<file path="src/rtl/hamming_emisor_serie_pkg.sv">
// Shared definitions for the serial Hamming transmitter: codeword bit
// positions and FSM state encodings.
package hamming_pkg;

    localparam int P1   = 0;
    localparam int P2   = 1;
    localparam int D1   = 2;
    localparam int P4   = 3;
    localparam int D2   = 4;
    localparam int D3   = 5;
    localparam int D4   = 6;
    localparam int PALL = 7;

    typedef enum logic [1:0] {
        ST_IDLE  = 2'd0,
        ST_START = 2'd1,
        ST_DATA  = 2'd2,
        ST_STOP  = 2'd3
    } state_t;

endpackage

</file>
<file path="src/rtl/hamming_emisor_serie_if.sv">
// Word-in / serial-out bundle of the Hamming transmitter.
interface hamming_emisor_serie_if #(
    parameter int NUM_NIBBLES = 2
);
    logic [4*NUM_NIBBLES-1:0] d_in;
    logic                     d_valid;
    logic                     d_ready;
    logic                     tx;
    logic                     busy;
    logic                     done;

    modport master (output d_in, d_valid, input d_ready, tx, busy, done);
    modport slave  (input d_in, d_valid, output d_ready, tx, busy, done);
endinterface

</file>
<file path="src/rtl/hamming_emisor_serie_cod74.sv">
// Combinational Hamming(7,4) encoder; bit 7 carries the overall parity so the
// same block serves the SECDED(8,4) variant.
module hamming_cod74
    import hamming_pkg::*;
(
    input  logic [3:0] i_data,
    output logic [7:0] o_cw
);
    logic [6:0] w_cw_low;

    always_comb begin
        w_cw_low     = '0;
        w_cw_low[P1] = i_data[0] ^ i_data[1] ^ i_data[3];
        w_cw_low[P2] = i_data[0] ^ i_data[2] ^ i_data[3];
        w_cw_low[D1] = i_data[0];
        w_cw_low[P4] = i_data[1] ^ i_data[2] ^ i_data[3];
        w_cw_low[D2] = i_data[1];
        w_cw_low[D3] = i_data[2];
        w_cw_low[D4] = i_data[3];
    end

    assign o_cw = {^w_cw_low, w_cw_low};
endmodule

</file>
<file path="src/rtl/hamming_emisor_serie.sv">
// Serial transmitter: captures a word of nibbles and sends each nibble as a
// start bit, its Hamming codeword LSB first, and a stop bit.
module hamming_emisor_serie
    import hamming_pkg::*;
#(
    parameter int NUM_NIBBLES = 2,
    parameter int EXTENDED    = 0,
    parameter int CLK_DIV     = 4
) (
    input  logic                   clk,
    input  logic                   rst_n,
    hamming_emisor_serie_if.slave  bus
);
    localparam int              W        = 7 + EXTENDED;
    localparam int              NW       = (NUM_NIBBLES > 1) ? $clog2(NUM_NIBBLES) : 1;
    localparam int              NP       = 2 ** NW;
    localparam logic [NW-1:0]   LAST_NIB = NW'(NUM_NIBBLES - 1);
    localparam logic [15:0]     LAST_DIV = 16'(CLK_DIV - 1);
    localparam logic [2:0]      LAST_BIT = 3'(W - 1);

    state_t                   r_state, w_state_next;
    logic [4*NUM_NIBBLES-1:0] r_word, w_word_next;
    logic [NW-1:0]            r_nib, w_nib_next;
    logic [2:0]               r_bit, w_bit_next;
    logic [15:0]              r_div, w_div_next;
    logic                     r_tx, w_tx_next;
    logic                     w_period_end;
    logic [3:0]               w_nib_arr [NP];
    logic [7:0]               w_cw;

    assign w_period_end = (r_div == LAST_DIV);

    always_comb begin
        w_state_next = r_state;
        w_word_next  = r_word;
        w_nib_next   = r_nib;
        w_bit_next   = r_bit;
        w_div_next   = r_div;
        case (r_state)
            ST_IDLE: begin
                if (bus.d_valid) begin
                    w_word_next  = bus.d_in;
                    w_nib_next   = '0;
                    w_bit_next   = '0;
                    w_div_next   = '0;
                    w_state_next = ST_START;
                end
            end
            ST_START: begin
                w_div_next = w_period_end ? 16'd0 : r_div + 16'd1;
                if (w_period_end) begin
                    w_bit_next   = '0;
                    w_state_next = ST_DATA;
                end
            end
            ST_DATA: begin
                w_div_next = w_period_end ? 16'd0 : r_div + 16'd1;
                if (w_period_end) begin
                    if (r_bit == LAST_BIT) begin
                        w_state_next = ST_STOP;
                    end else begin
                        w_bit_next = r_bit + 3'd1;
                    end
                end
            end
            default: begin
                w_div_next = w_period_end ? 16'd0 : r_div + 16'd1;
                if (w_period_end) begin
                    if (r_nib == LAST_NIB) begin
                        w_state_next = ST_IDLE;
                    end else begin
                        w_nib_next   = r_nib + 1'b1;
                        w_state_next = ST_START;
                    end
                end
            end
        endcase
    end

    // The encoder looks at the nibble of the next state so tx can be registered
    // without adding a cycle of latency after the handshake.
    genvar gi;
    generate
        for (gi = 0; gi < NP; gi++) begin : g_nib
            if (gi < NUM_NIBBLES) begin : g_used
                assign w_nib_arr[gi] = w_word_next[4*gi +: 4];
            end else begin : g_pad
                assign w_nib_arr[gi] = 4'h0;
            end
        end
    endgenerate

    hamming_cod74 u_cod74 (
        .i_data (w_nib_arr[w_nib_next]),
        .o_cw   (w_cw)
    );

    always_comb begin
        w_tx_next = 1'b1;
        case (w_state_next)
            ST_START: w_tx_next = 1'b0;
            ST_DATA:  w_tx_next = w_cw[w_bit_next];
            default:  w_tx_next = 1'b1;
        endcase
    end

    always_ff @(posedge clk or negedge rst_n) begin
        if (!rst_n) begin
            r_state <= ST_IDLE;
            r_word  <= '0;
            r_nib   <= '0;
            r_bit   <= '0;
            r_div   <= '0;
            r_tx    <= 1'b1;
        end else begin
            r_state <= w_state_next;
            r_word  <= w_word_next;
            r_nib   <= w_nib_next;
            r_bit   <= w_bit_next;
            r_div   <= w_div_next;
            r_tx    <= w_tx_next;
        end
    end

    assign bus.tx      = r_tx;
    assign bus.busy    = (r_state != ST_IDLE);
    assign bus.d_ready = rst_n && (r_state == ST_IDLE);
    assign bus.done    = (r_state == ST_STOP) && w_period_end && (r_nib == LAST_NIB);
endmodule

</file>
<file path="src/flat_wrapper.sv">
// flat-port wrapper written by rule: the top's interface ports become plain ports
module hamming_emisor_serie_flat import hamming_pkg::*;
#(
    parameter int NUM_NIBBLES = 2,
    parameter int EXTENDED    = 0,
    parameter int CLK_DIV     = 4
)
  (clk, rst_n, bus_d_in, bus_d_valid, bus_d_ready, bus_tx, bus_busy, bus_done);
  hamming_emisor_serie_if #(.NUM_NIBBLES(NUM_NIBBLES)) bus_i ();
  input  logic clk;
  input  logic rst_n;
  input wire logic [$bits(bus_i.d_in)-1:0] bus_d_in;
  input wire logic [$bits(bus_i.d_valid)-1:0] bus_d_valid;
  output wire logic [$bits(bus_i.d_ready)-1:0] bus_d_ready;
  output wire logic [$bits(bus_i.tx)-1:0] bus_tx;
  output wire logic [$bits(bus_i.busy)-1:0] bus_busy;
  output wire logic [$bits(bus_i.done)-1:0] bus_done;
  assign bus_i.d_in = bus_d_in;
  assign bus_i.d_valid = bus_d_valid;
  assign bus_d_ready = bus_i.d_ready;
  assign bus_tx = bus_i.tx;
  assign bus_busy = bus_i.busy;
  assign bus_done = bus_i.done;
  hamming_emisor_serie #(.NUM_NIBBLES(NUM_NIBBLES), .EXTENDED(EXTENDED), .CLK_DIV(CLK_DIV)) u_core (.clk(clk), .rst_n(rst_n), .bus(bus_i));
endmodule
</file>
<file path="config.mk">
export PLATFORM = ihp-sg13g2
export DESIGN_NAME = hamming_emisor_serie_flat
export DESIGN_NICKNAME = d
export VERILOG_FILES = /design/src/rtl/hamming_emisor_serie_pkg.sv /design/src/rtl/hamming_emisor_serie_if.sv /design/src/rtl/hamming_emisor_serie_cod74.sv /design/src/rtl/hamming_emisor_serie.sv /design/src/flat_wrapper.sv
export SDC_FILE = /design/constraint.sdc
export NUM_CORES = 1
export LEC_CHECK = 0
export BUFFER_PORTS_ARGS = -buffer_cell sg13g2_buf_2
export CAP_MARGIN = 20
export CELL_PAD_IN_SITES_DETAIL_PLACEMENT = 0
export CELL_PAD_IN_SITES_GLOBAL_PLACEMENT = 2
export CORE_UTILIZATION = 43
export DETAILED_ROUTE_END_ITERATION = 10
export HOLD_SLACK_MARGIN = 0.12
export PLACE_DENSITY = 0.92
export SETUP_SLACK_MARGIN = 0.15
export SLEW_MARGIN = 20
export SYNTH_ARGS = -nofsm -noshare
export SYNTH_HDL_FRONTEND = slang
export SYNTH_SLANG_ARGS = --single-unit
</file>
<file path="constraint.sdc">
create_clock -name clk -period 4 [get_ports clk]
set_input_delay 0.2 -clock clk [delete_from_list [all_inputs] [get_ports clk]]
set_output_delay 0.2 -clock clk [all_outputs]
set_load 0.05 [all_outputs]
</file>
==> results of run 1 <==
placed cells by master, fill, tap and decap left out, types with 7 or more instances in the layout:
cell and n:
dfrbpq_1 31, o21ai_1 30, inv_1 20, nand3_1 20, nand2_1 14, buf_2 14, a21oi_1 12, buf_1 11
nor2_1 10, buf_4 9, and2_1 8, mux2_1 8, nand4_1 7
area by class of cell:
| class | count | area [um2] |
|---|---|---|
| clock inverter | 1 | 5.44 |
| sequential | 31 | 1520 |
| inverter | 21 | 118 |
| fill | 460 | 4030 |
| clock buffer | 9 | 131 |
| multi-input combinational | 167 | 1790 |
| timing repair buffer | 25 | 207 |
critical path, delay by kind of cell, from the launching register on:
kind            cells  cell delay (ns)
compound gates      3             0.49
simple gates        3             0.30
buf+inv             1             0.15
flops               1             0.27
xor+xnor            1             0.11
mux                 1             0.33
worst paths after layout:
path / depth (start not counted) / startpoint / slack [ns] / endpoint
setup / recovery: 9 / u_core.r_state[1] / 2.22 / u_core.bus.tx
hold / removal: 3 / bus_d_in[4] / 0.15 / u_core.r_word[4]
setup reg to reg: 9 / u_core.r_state[1] / 2.22 / u_core.bus.tx
hold reg to reg: 1 / u_core.r_div[15] / 0.31 / u_core.r_div[15]
max in group asynchronous: 3 / rst_n / 3.33 / u_core.r_word[2]
min in group asynchronous: 1 / rst_n / 0.17 / u_core.r_div[12]
state kept, by name (all words and copies together) (netlist names):
signal	flops
u_core.r_bit	3
u_core.bus.tx	1
u_core.r_word	8
u_core.r_nib	1
u_core.r_div	16
u_core.r_state	2
power breakdown:
group,internal [mW],total [mW],switching [mW]
clock network,0.0827,0.156,0.0728
logic,0.00860,0.0184,0.00980
registers,0.399,0.400,0.00117
total,0.490,0.574,0.0838
kinds of logic (layout without fill, tap and decap cells):
kind of cell | count (synthesis) | after routing | synth area share (%)
AO/OA/AOI/OAI | 55 | 55 | 15.6
XOR/XNOR | 5 | 5 | 2.07
buffers and inverters | 29 | 56 | 5.59
flip-flops | 31 | 31 | 43.3
multiplexers | 12 | 12 | 6.94
AND/OR/NAND/NOR | 95 | 95 | 26.5
through the flow:
step                utilization, %  power (mW)  instance area [um2]  hold WS (ns)
finish                        48.3       0.574                 3770         0.148
global route                  48.3       0.596                 3770         0.138
CTS                           48.3       0.580                 3770         0.137
detailed placement            46.6       0.422                 3630         0.303
global placement              46.6       0.423                 3630         0.296
floorplan                        -       0.412                 3510         0.280
metal layers:
metal   GRT usage (%)  up-vias
Metal1              -      890
Metal2           13.9      766
Metal3           9.98       33
Metal4              0        3
Metal5              0        -
==> flow_summary.yaml, run 1 <==
run_status:
  status: "finished clean"
route:
  first_pass_iters: 4
  wl_per_cell_um: 23.9
  drt_iter0_drc: 86
  wl_metal4_um: 132
  antenna_left: 0
  wl_metal3_mm: 2.91
  finalWirelength_mm: 6.07
  top_layer: "Metal5"
  wl_metal2_mm: 3.02
  vias_per_cell: 6.66
  drc: 0
  num_vias: 1692
die:
  core_area_mm2: 0.00780
  nWellTaps: 0
  start_util_pct: 44.9
  die_y_um: 125
  rows: 23
  die_x_um: 125
  die-area_mm2: 0.0157
  ioPinCount: 15
timing:
  drv_slew: 0
  rsz0062_at_grt: "false"
  period_minus_slack_ns: 1.78
  setup_viol: 0
  fin_tns_setup_ns: 0
  period_share_pct: 44.5
  drv_fanout: 0
  finalWorstSetupSlack_ns: 2.22
  skew_ns: 0.00653
  worst_pin_slew_ns: 0.390
  fmax_mhz: 562
  hold_viol: 0
  relSlewSlack_pct: 84.5
critical_path:
  cp.arrival_ns: 1.88
  crit_path_cell_trace: "nor2_2, buf_1, nand2_1, nand2_1, o21ai_1, mux4_1, xnor2_1, o21ai_1, a22oi_1"
  slowest_delay_ns: 0.33
  cpMaxStageDelayCell: "o21ai_1"
  cp_max_fo: 8
  end_kind: "flip-flop"
  cp-start-kind: "flip-flop"
  crit_required_ns: 4.10
  critical_path_class: "flip-flop to flip-flop"
power:
  power.leakage_nw: 270
  ir_drop_mv: 2.54
  power_density_mw_per_mm2: 152
final_layout:
  diodes: 0
  nets: 266
  fin_cells: 254
  layout-drive-gt1-share_pct: 14.6
  area_delta_synth_final_pct: 7.56
place:
  dp_hpwl_mm: 4.66
  dp_cells: 244
  place.gp.congestion: 0.459
  dp_slack_ns: 2.23
  port_buffers: 14
clocking:
  postCtsSetupBuffers: 0
  cts.sinks: 31
  cts_buffers: 9
  cts_hold_buf: 0
  worst_setup_hold_path_clk_slew_ns: 0.04
  clk_path_buf_depth: 2
  cts_root_buf: "buf_4"
  clock_latency_ns: 0.23
  ctsResizeCount: 0
  cts_tree: "built"
  htree_levels: 3
grt:
  overflow: 0
  grt_antenna_before_repair: 0
  grt_first_pass_wirelength_mm: 9.88
  grt_start_max_net_pins: 9
  grt_usage_pct: 5.87
  grt_pass1_vias: 1694
yosys:
  ys_top_cells_by_area: "dfrbpq_1, o21ai_1, nand3_1, mux2_1, a21oi_1"
  synth_cell_type_count: 36
  synth_top_area_cell: "dfrbpq_1"
  synth_ff_type: "dfrbpq_1"
  synthTopCellsByCount: "dfrbpq_1, o21ai_1, nand3_1"
  netlist.area_leader.share_pct: 43.3
  synth_area_per_cell_um2: 15.4
  ys_seq_area_share_pct: 43.3
  synth_nets: 238
  synth-seq-cells: 31
  syn_area_mm2: 0.00351
  post-synth-top-count-cell: "dfrbpq_1"
  synth_warnings: 1
  syn-instance-count: 227
job:
  max_cap_violations: 0
min_path:
  hold_class: "primary input to flip-flop"
(Power assumes the default switching activity.)
==> run 2, diff against run 1 <==
--- a/config.mk
+++ b/config.mk
@@ -9,10 +9,10 @@
 export CAP_MARGIN = 20
 export CELL_PAD_IN_SITES_DETAIL_PLACEMENT = 0
 export CELL_PAD_IN_SITES_GLOBAL_PLACEMENT = 2
-export CORE_UTILIZATION = 43
+export CORE_UTILIZATION = 36
 export DETAILED_ROUTE_END_ITERATION = 10
 export HOLD_SLACK_MARGIN = 0.12
-export PLACE_DENSITY = 0.92
+export PLACE_DENSITY = 0.82
 export SETUP_SLACK_MARGIN = 0.15
 export SLEW_MARGIN = 20
 export SYNTH_ARGS = -nofsm -noshare
==> constraint.sdc (replaced) <==
create_clock -name clk -period 1.61 [get_ports clk]
set_input_delay 0.0805 -clock clk [delete_from_list [all_inputs] [get_ports clk]]
set_output_delay 0.0805 -clock clk [all_outputs]
set_load 0.05 [all_outputs]
==> run 2 against run 1 <==
Compared with the run above:
- via count is 9.7% higher
- wire length is 9.6% higher
- final cell count is 17% higher
- clock-buffer cell count is 6 higher
- critical endpoint unchanged
==> flow_summary.yaml, run 2 (synthesis gave the netlist of run 1 again) <==
final_layout:
  nets: 303
  final_common_cell: "buf_1"
  layout-drive-gt1-share_pct: 17.2
  top_register: "u_core.r_div"
  final.fill_count: 582
  stdcell_area_mm2: 0.00420
  final_cell_mix: "buf_1, o21ai_1, dfrbpq_1"
  area_delta_synth_final_pct: 19.8
  fin_cells: 297
  final_util_pct: 45.2
  top_regs: "u_core.r_div (16), u_core.r_word (8), u_core.r_bit (3)"
  largest_reg_flops: 16
  diodes: 0
clocking:
  cts.sinks: 31
  worst_setup_hold_path_clk_slew_ns: 0.04
  cts_tree: "built"
  clk_path_buf_depth: 2
  cts_buffers: 9
  cts_root_buf: "buf_4"
  clock_latency_ns: 0.22
  htree_levels: 3
critical_path:
  r2r-start: "u_core.r_div[2]"
  cp-start-kind: "flip-flop"
  cp.arrival_ns: 1.63
  slowest_delay_ns: 0.19
  cpMaxStageDelayCell: "nor4_2"
  crit_required_ns: 1.71
  critical_path_class: "flip-flop to flip-flop"
  cp_max_fo: 4
  end_kind: "flip-flop"
  critical_path.startpoint: "u_core.r_div[2]"
  crit_path_cell_trace: "nand3b_1, buf_2, nor4_2, nand4_1, mux2_2, a221oi_1, xnor2_1, o21ai_1, a22oi_1"
timing:
  fmax_mhz: 654
  skew_ns: 0.00453
  drv_fanout: 0
  rsz0062_at_grt: "true"
  period_share_pct: 95.0
  relSlewSlack_pct: 90.0
  finalWorstSetupSlack_ns: 0.0804
  hold_viol: 0
  fin_tns_setup_ns: 0
  period_minus_slack_ns: 1.53
  setup_viol: 0
  drv_slew: 0
  worst_pin_slew_ns: 0.250
die:
  core_area_mm2: 0.00930
  nWellTaps: 0
  die-area_mm2: 0.0179
  ioPinCount: 15
  die_y_um: 134
  die_x_um: 134
  start_util_pct: 37.7
  rows: 25
place:
  place_area_mm2: 0.00377
  dp_slack_ns: -0.00769
  port_buffers: 14
  dp_hpwl_mm: 4.85
  dp_cells: 262
  place.gp.congestion: 0.459
min_path:
  min_from: "bus_d_in[3]"
  hold_class: "primary input to flip-flop"
grt:
  grt_start_max_net_pins: 9
  overflow: 0
  grt_first_pass_wirelength_mm: 11.0
  grt_usage_pct: 5.59
  grt_antenna_before_repair: 0
  grt_pass1_vias: 1925
route:
  antenna_left: 0
  vias_per_cell: 6.25
  drt_iter0_drc: 69
  wl_per_cell_um: 22.4
  finalWirelength_mm: 6.66
  drc: 0
  num_vias: 1856
  first_pass_iters: 4
run_status:
  status: "finished clean"
job:
  max_cap_violations: 0
power:
  ir_drop_mv: 2.86
  power_density_mw_per_mm2: 356
  power.leakage_nw: 336
==> run 2: power breakdown <==
group	internal (mW)	switching, mW
Sequential	0.992	0.00280
Combinational	0.0294	0.0260
Clock	0.248	0.199
Total	1.27	0.228
==> run 2: worst max-delay path, delay by kind of cell, from the launching register on <==
kind,cells,cell delay [ns]
buffers and inverters,1,0.13
xor gates and xnor gates,1,0.13
AOI/OAI and AO/OA,3,0.26
and+or+nand+nor,3,0.53
muxes,1,0.17
DFF,1,0.18
==> run 2: area by class of cell <==
class | instances | area [um2] | share of cell area [%]
clock inverter | 1 | 5.44 | 0.130
clock buffer | 15 | 174 | 4.15
timing repair buffer | 62 | 559 | 13.3
multi-input combinational | 167 | 1810 | 43.2
sequential | 31 | 1530 | 36.4
inverter | 21 | 120 | 2.85
==> run 2: worst paths after layout <==
kind | to | slack [ns] | depth (start not counted)
max in group asynchronous | u_core.r_bit[2] | 0.70 | 4
min in group asynchronous | u_core.r_div[5] | 0.45 | 2
max reg2reg | u_core.bus.tx | 0.08 | 9
min reg2reg | u_core.r_div[15] | 0.31 | 1
max | u_core.bus.tx | 0.08 | 9
min | u_core.r_word[3] | 0.14 | 4
==> run 2: through the flow <==
step                      total power [mW]  hold slack [ns]
after floorplan                       1.03            0.176
after global placement                1.05            0.244
after detailed placement              1.05            0.247
after CTS                             1.51            0.135
after global routing                  1.56            0.145
final                                 1.50            0.144
==> run 2: what timing repair did <==
| action | CTS | global route |
|---|---|---|
| pin swaps | 12 | 7 |
| gates resized for setup | 8 | 5 |
| gates cloned | 0 | 0 |
| hold buffers | 6 | 0 |
| setup endpoints to repair | 4 | 5 |
| endpoints found under the hold margin | 10 | 0 |
| setup buffers | 10 | 3 |
==> run 2: routing by layer <==
metal	track usage, %	vias to the layer above	wire length (um)
Metal5	0	-	0
Metal1	-	967	-
Metal4	0.236	0	213
Metal3	9.15	39	3080
Metal2	13.5	850	3370
==> run 3, diff against run 2 <==
==> constraint.sdc (replaced) <==
create_clock -name clk -period 1.61 [get_ports clk]
set_input_delay 0.161 -clock clk [delete_from_list [all_inputs] [get_ports clk]]
set_output_delay 0.161 -clock clk [all_outputs]
set_load 0.05 [all_outputs]
==> run 3 against run 2 <==
Compared with the run above:
- total power shrank 0.25%
- clock power is essentially flat
- non-clock buffer count grew 3
- cell area grew 0.30%
- clock skew is essentially flat
- critical endpoint unchanged
- largest cell class unchanged
- highest routed layer unchanged
==> flow_summary.yaml, run 3 (synthesis gave the netlist of run 1 again) <==
grt:
  grt_pass1_vias: 1831
  grt_antenna_before_repair: 0
  overflow: 0
  grt_start_max_net_pins: 9
  grt_first_pass_wirelength_mm: 10.6
  grt_usage_pct: 5.38
route:
  wl_per_cell_um: 22.0
  wl_metal4_um: 163
  vias_per_cell: 6.07
  drc: 0
  drt_iter0_drc: 83
  first_pass_iters: 4
  wl_metal2_mm: 3.39
  finalWirelength_mm: 6.60
  antenna_left: 0
  num_vias: 1821
  wl_metal3_mm: 3.04
die:
  die_x_um: 134
  rows: 25
  die_y_um: 134
  core_area_mm2: 0.00930
  ioPinCount: 15
  die-area_mm2: 0.0179
  start_util_pct: 37.7
  nWellTaps: 0
place:
  place.gp.congestion: 0.458
  dp_hpwl_mm: 4.82
  dp_slack_ns: 0.0250
  port_buffers: 14
clocking:
  cts_tree: "built"
  worst_setup_hold_path_clk_slew_ns: 0.04
  clk_path_buf_depth: 2
  cts.sinks: 31
  clock_latency_ns: 0.22
  cts_root_buf: "buf_4"
  cts_buffers: 9
  htree_levels: 3
timing:
  period_share_pct: 95.4
  finalWorstSetupSlack_ns: 0.0738
  drv_slew: 0
  rsz0062_at_grt: "true"
  fmax_mhz: 651
  skew_ns: 0.00488
  hold_viol: 0
  drv_fanout: 0
  worst_pin_slew_ns: 0.244
  relSlewSlack_pct: 90.3
  setup_viol: 0
  period_minus_slack_ns: 1.54
critical_path:
  cp-start-kind: "flip-flop"
  cpMaxStageDelayCell: "dfrbpq_2"
  crit_buf_inv: 3
  slowest_delay_ns: 0.20
  critical_path_class: "flip-flop to flip-flop"
  cp.arrival_ns: 1.63
  crit_path_cell_trace: "nand3b_1, buf_1, nor3_2, buf_1, a21oi_2, buf_4, mux2_1, nor2b_1, a22oi_1, and4_1, a22oi_1"
  cp_max_fo: 5
  end_kind: "flip-flop"
  cp_top_family: "simple AND/OR/NAND/NOR gates"
  crit_required_ns: 1.71
power:
  power_mw: 1.49
  power.leakage_nw: 337
  ir_drop_mv: 3.06
  power_density_mw_per_mm2: 354
final_layout:
  largest_reg_flops: 16
  final_cell_mix: "buf_1, o21ai_1, dfrbpq_1"
  nets: 306
  multi_input_area_mm2: 0.00181
  diodes: 0
  final_common_cell: "buf_1"
  top_regs: "u_core.r_div (16), u_core.r_word (8), u_core.r_bit (3)"
  layout-drive-gt1-share_pct: 17.7
  regArea_mm2: 0.00153
  area_delta_synth_final_pct: 20.2
  final.fill_count: 573
  top_register: "u_core.r_div"
min_path:
  hold_class: "primary input to flip-flop"
run_status:
  status: "finished clean"
job:
  max_cap_violations: 0
-- run 3: final timing paths --
kind / slack (ns) / to / cells after the start / start
hold / removal: 0.16 / u_core.r_word[2] / 2 / bus_d_in[2]
setup reg to reg: 0.07 / u_core.bus.tx / 11 / u_core.r_div[0]
max in group asynchronous: 0.96 / u_core.bus.tx / 3 / rst_n
setup / recovery: 0.07 / u_core.bus.tx / 11 / u_core.r_div[0]
min in group asynchronous: 0.18 / u_core.r_div[5] / 1 / rst_n
hold reg to reg: 0.30 / u_core.r_div[5] / 1 / u_core.r_div[5]
-- run 3: report_power, final --
group	switching [mW]	total, mW	internal (mW)
combinational	0.0259	0.0514	0.0255
sequential	0.00291	0.995	0.992
clock	0.199	0.447	0.248
total	0.227	1.49	1.27
-- run 3: final cells by class --
cell class | instances | share of cell area [%]
clock inverters | 1 | 0.129
inverters | 21 | 2.84
repair buffers | 65 | 13.5
flip-flops and latches | 31 | 36.4
multi-input cells | 167 | 43.0
clock buffers | 15 | 4.13
-- run 3: layer usage --
layer	vias up	part of all wire, %	GRT usage [%]
Metal1	980	-	-
Metal2	803	51	12.8
Metal3	38	46	9.05
Metal4	0	2.5	0.0788
Metal5	-	0	0
-- run 3: per-stage QoR --
stage	instance area (um2)	hold slack, ns	std cells	utilization (%)	setup TNS, ns
final	4210	0.163	300	45.3	0
after detailed placement	3770	0.315	262	40.5	0
after floorplan	3510	0.257	227	-	0
after global placement	3770	0.306	262	40.5	-0.0190
after global routing	4210	0.134	300	45.3	-0.0360
after CTS	4120	0.131	292	44.3	0
-- run 3: timing repair --
action,in CTS,in global routing
gates cloned,0,0
hold endpoints to repair,2,1
setup endpoints to repair,4,5
pin swaps,14,13
resized for setup,10,6
setup buffers,12,7
hold buffers,2,1
-- run 3: worst register-to-register path, stage delays in order, from the launching register on --
cell	delay, ns
dfrbpq_2	0.20
nand3b_1	0.14
buf_1	0.11
nor3_2	0.12
buf_1	0.11
a21oi_2	0.07
buf_4	0.11
mux2_1	0.16
nor2b_1	0.09
a22oi_1	0.08
and4_1	0.17
a22oi_1	0.06
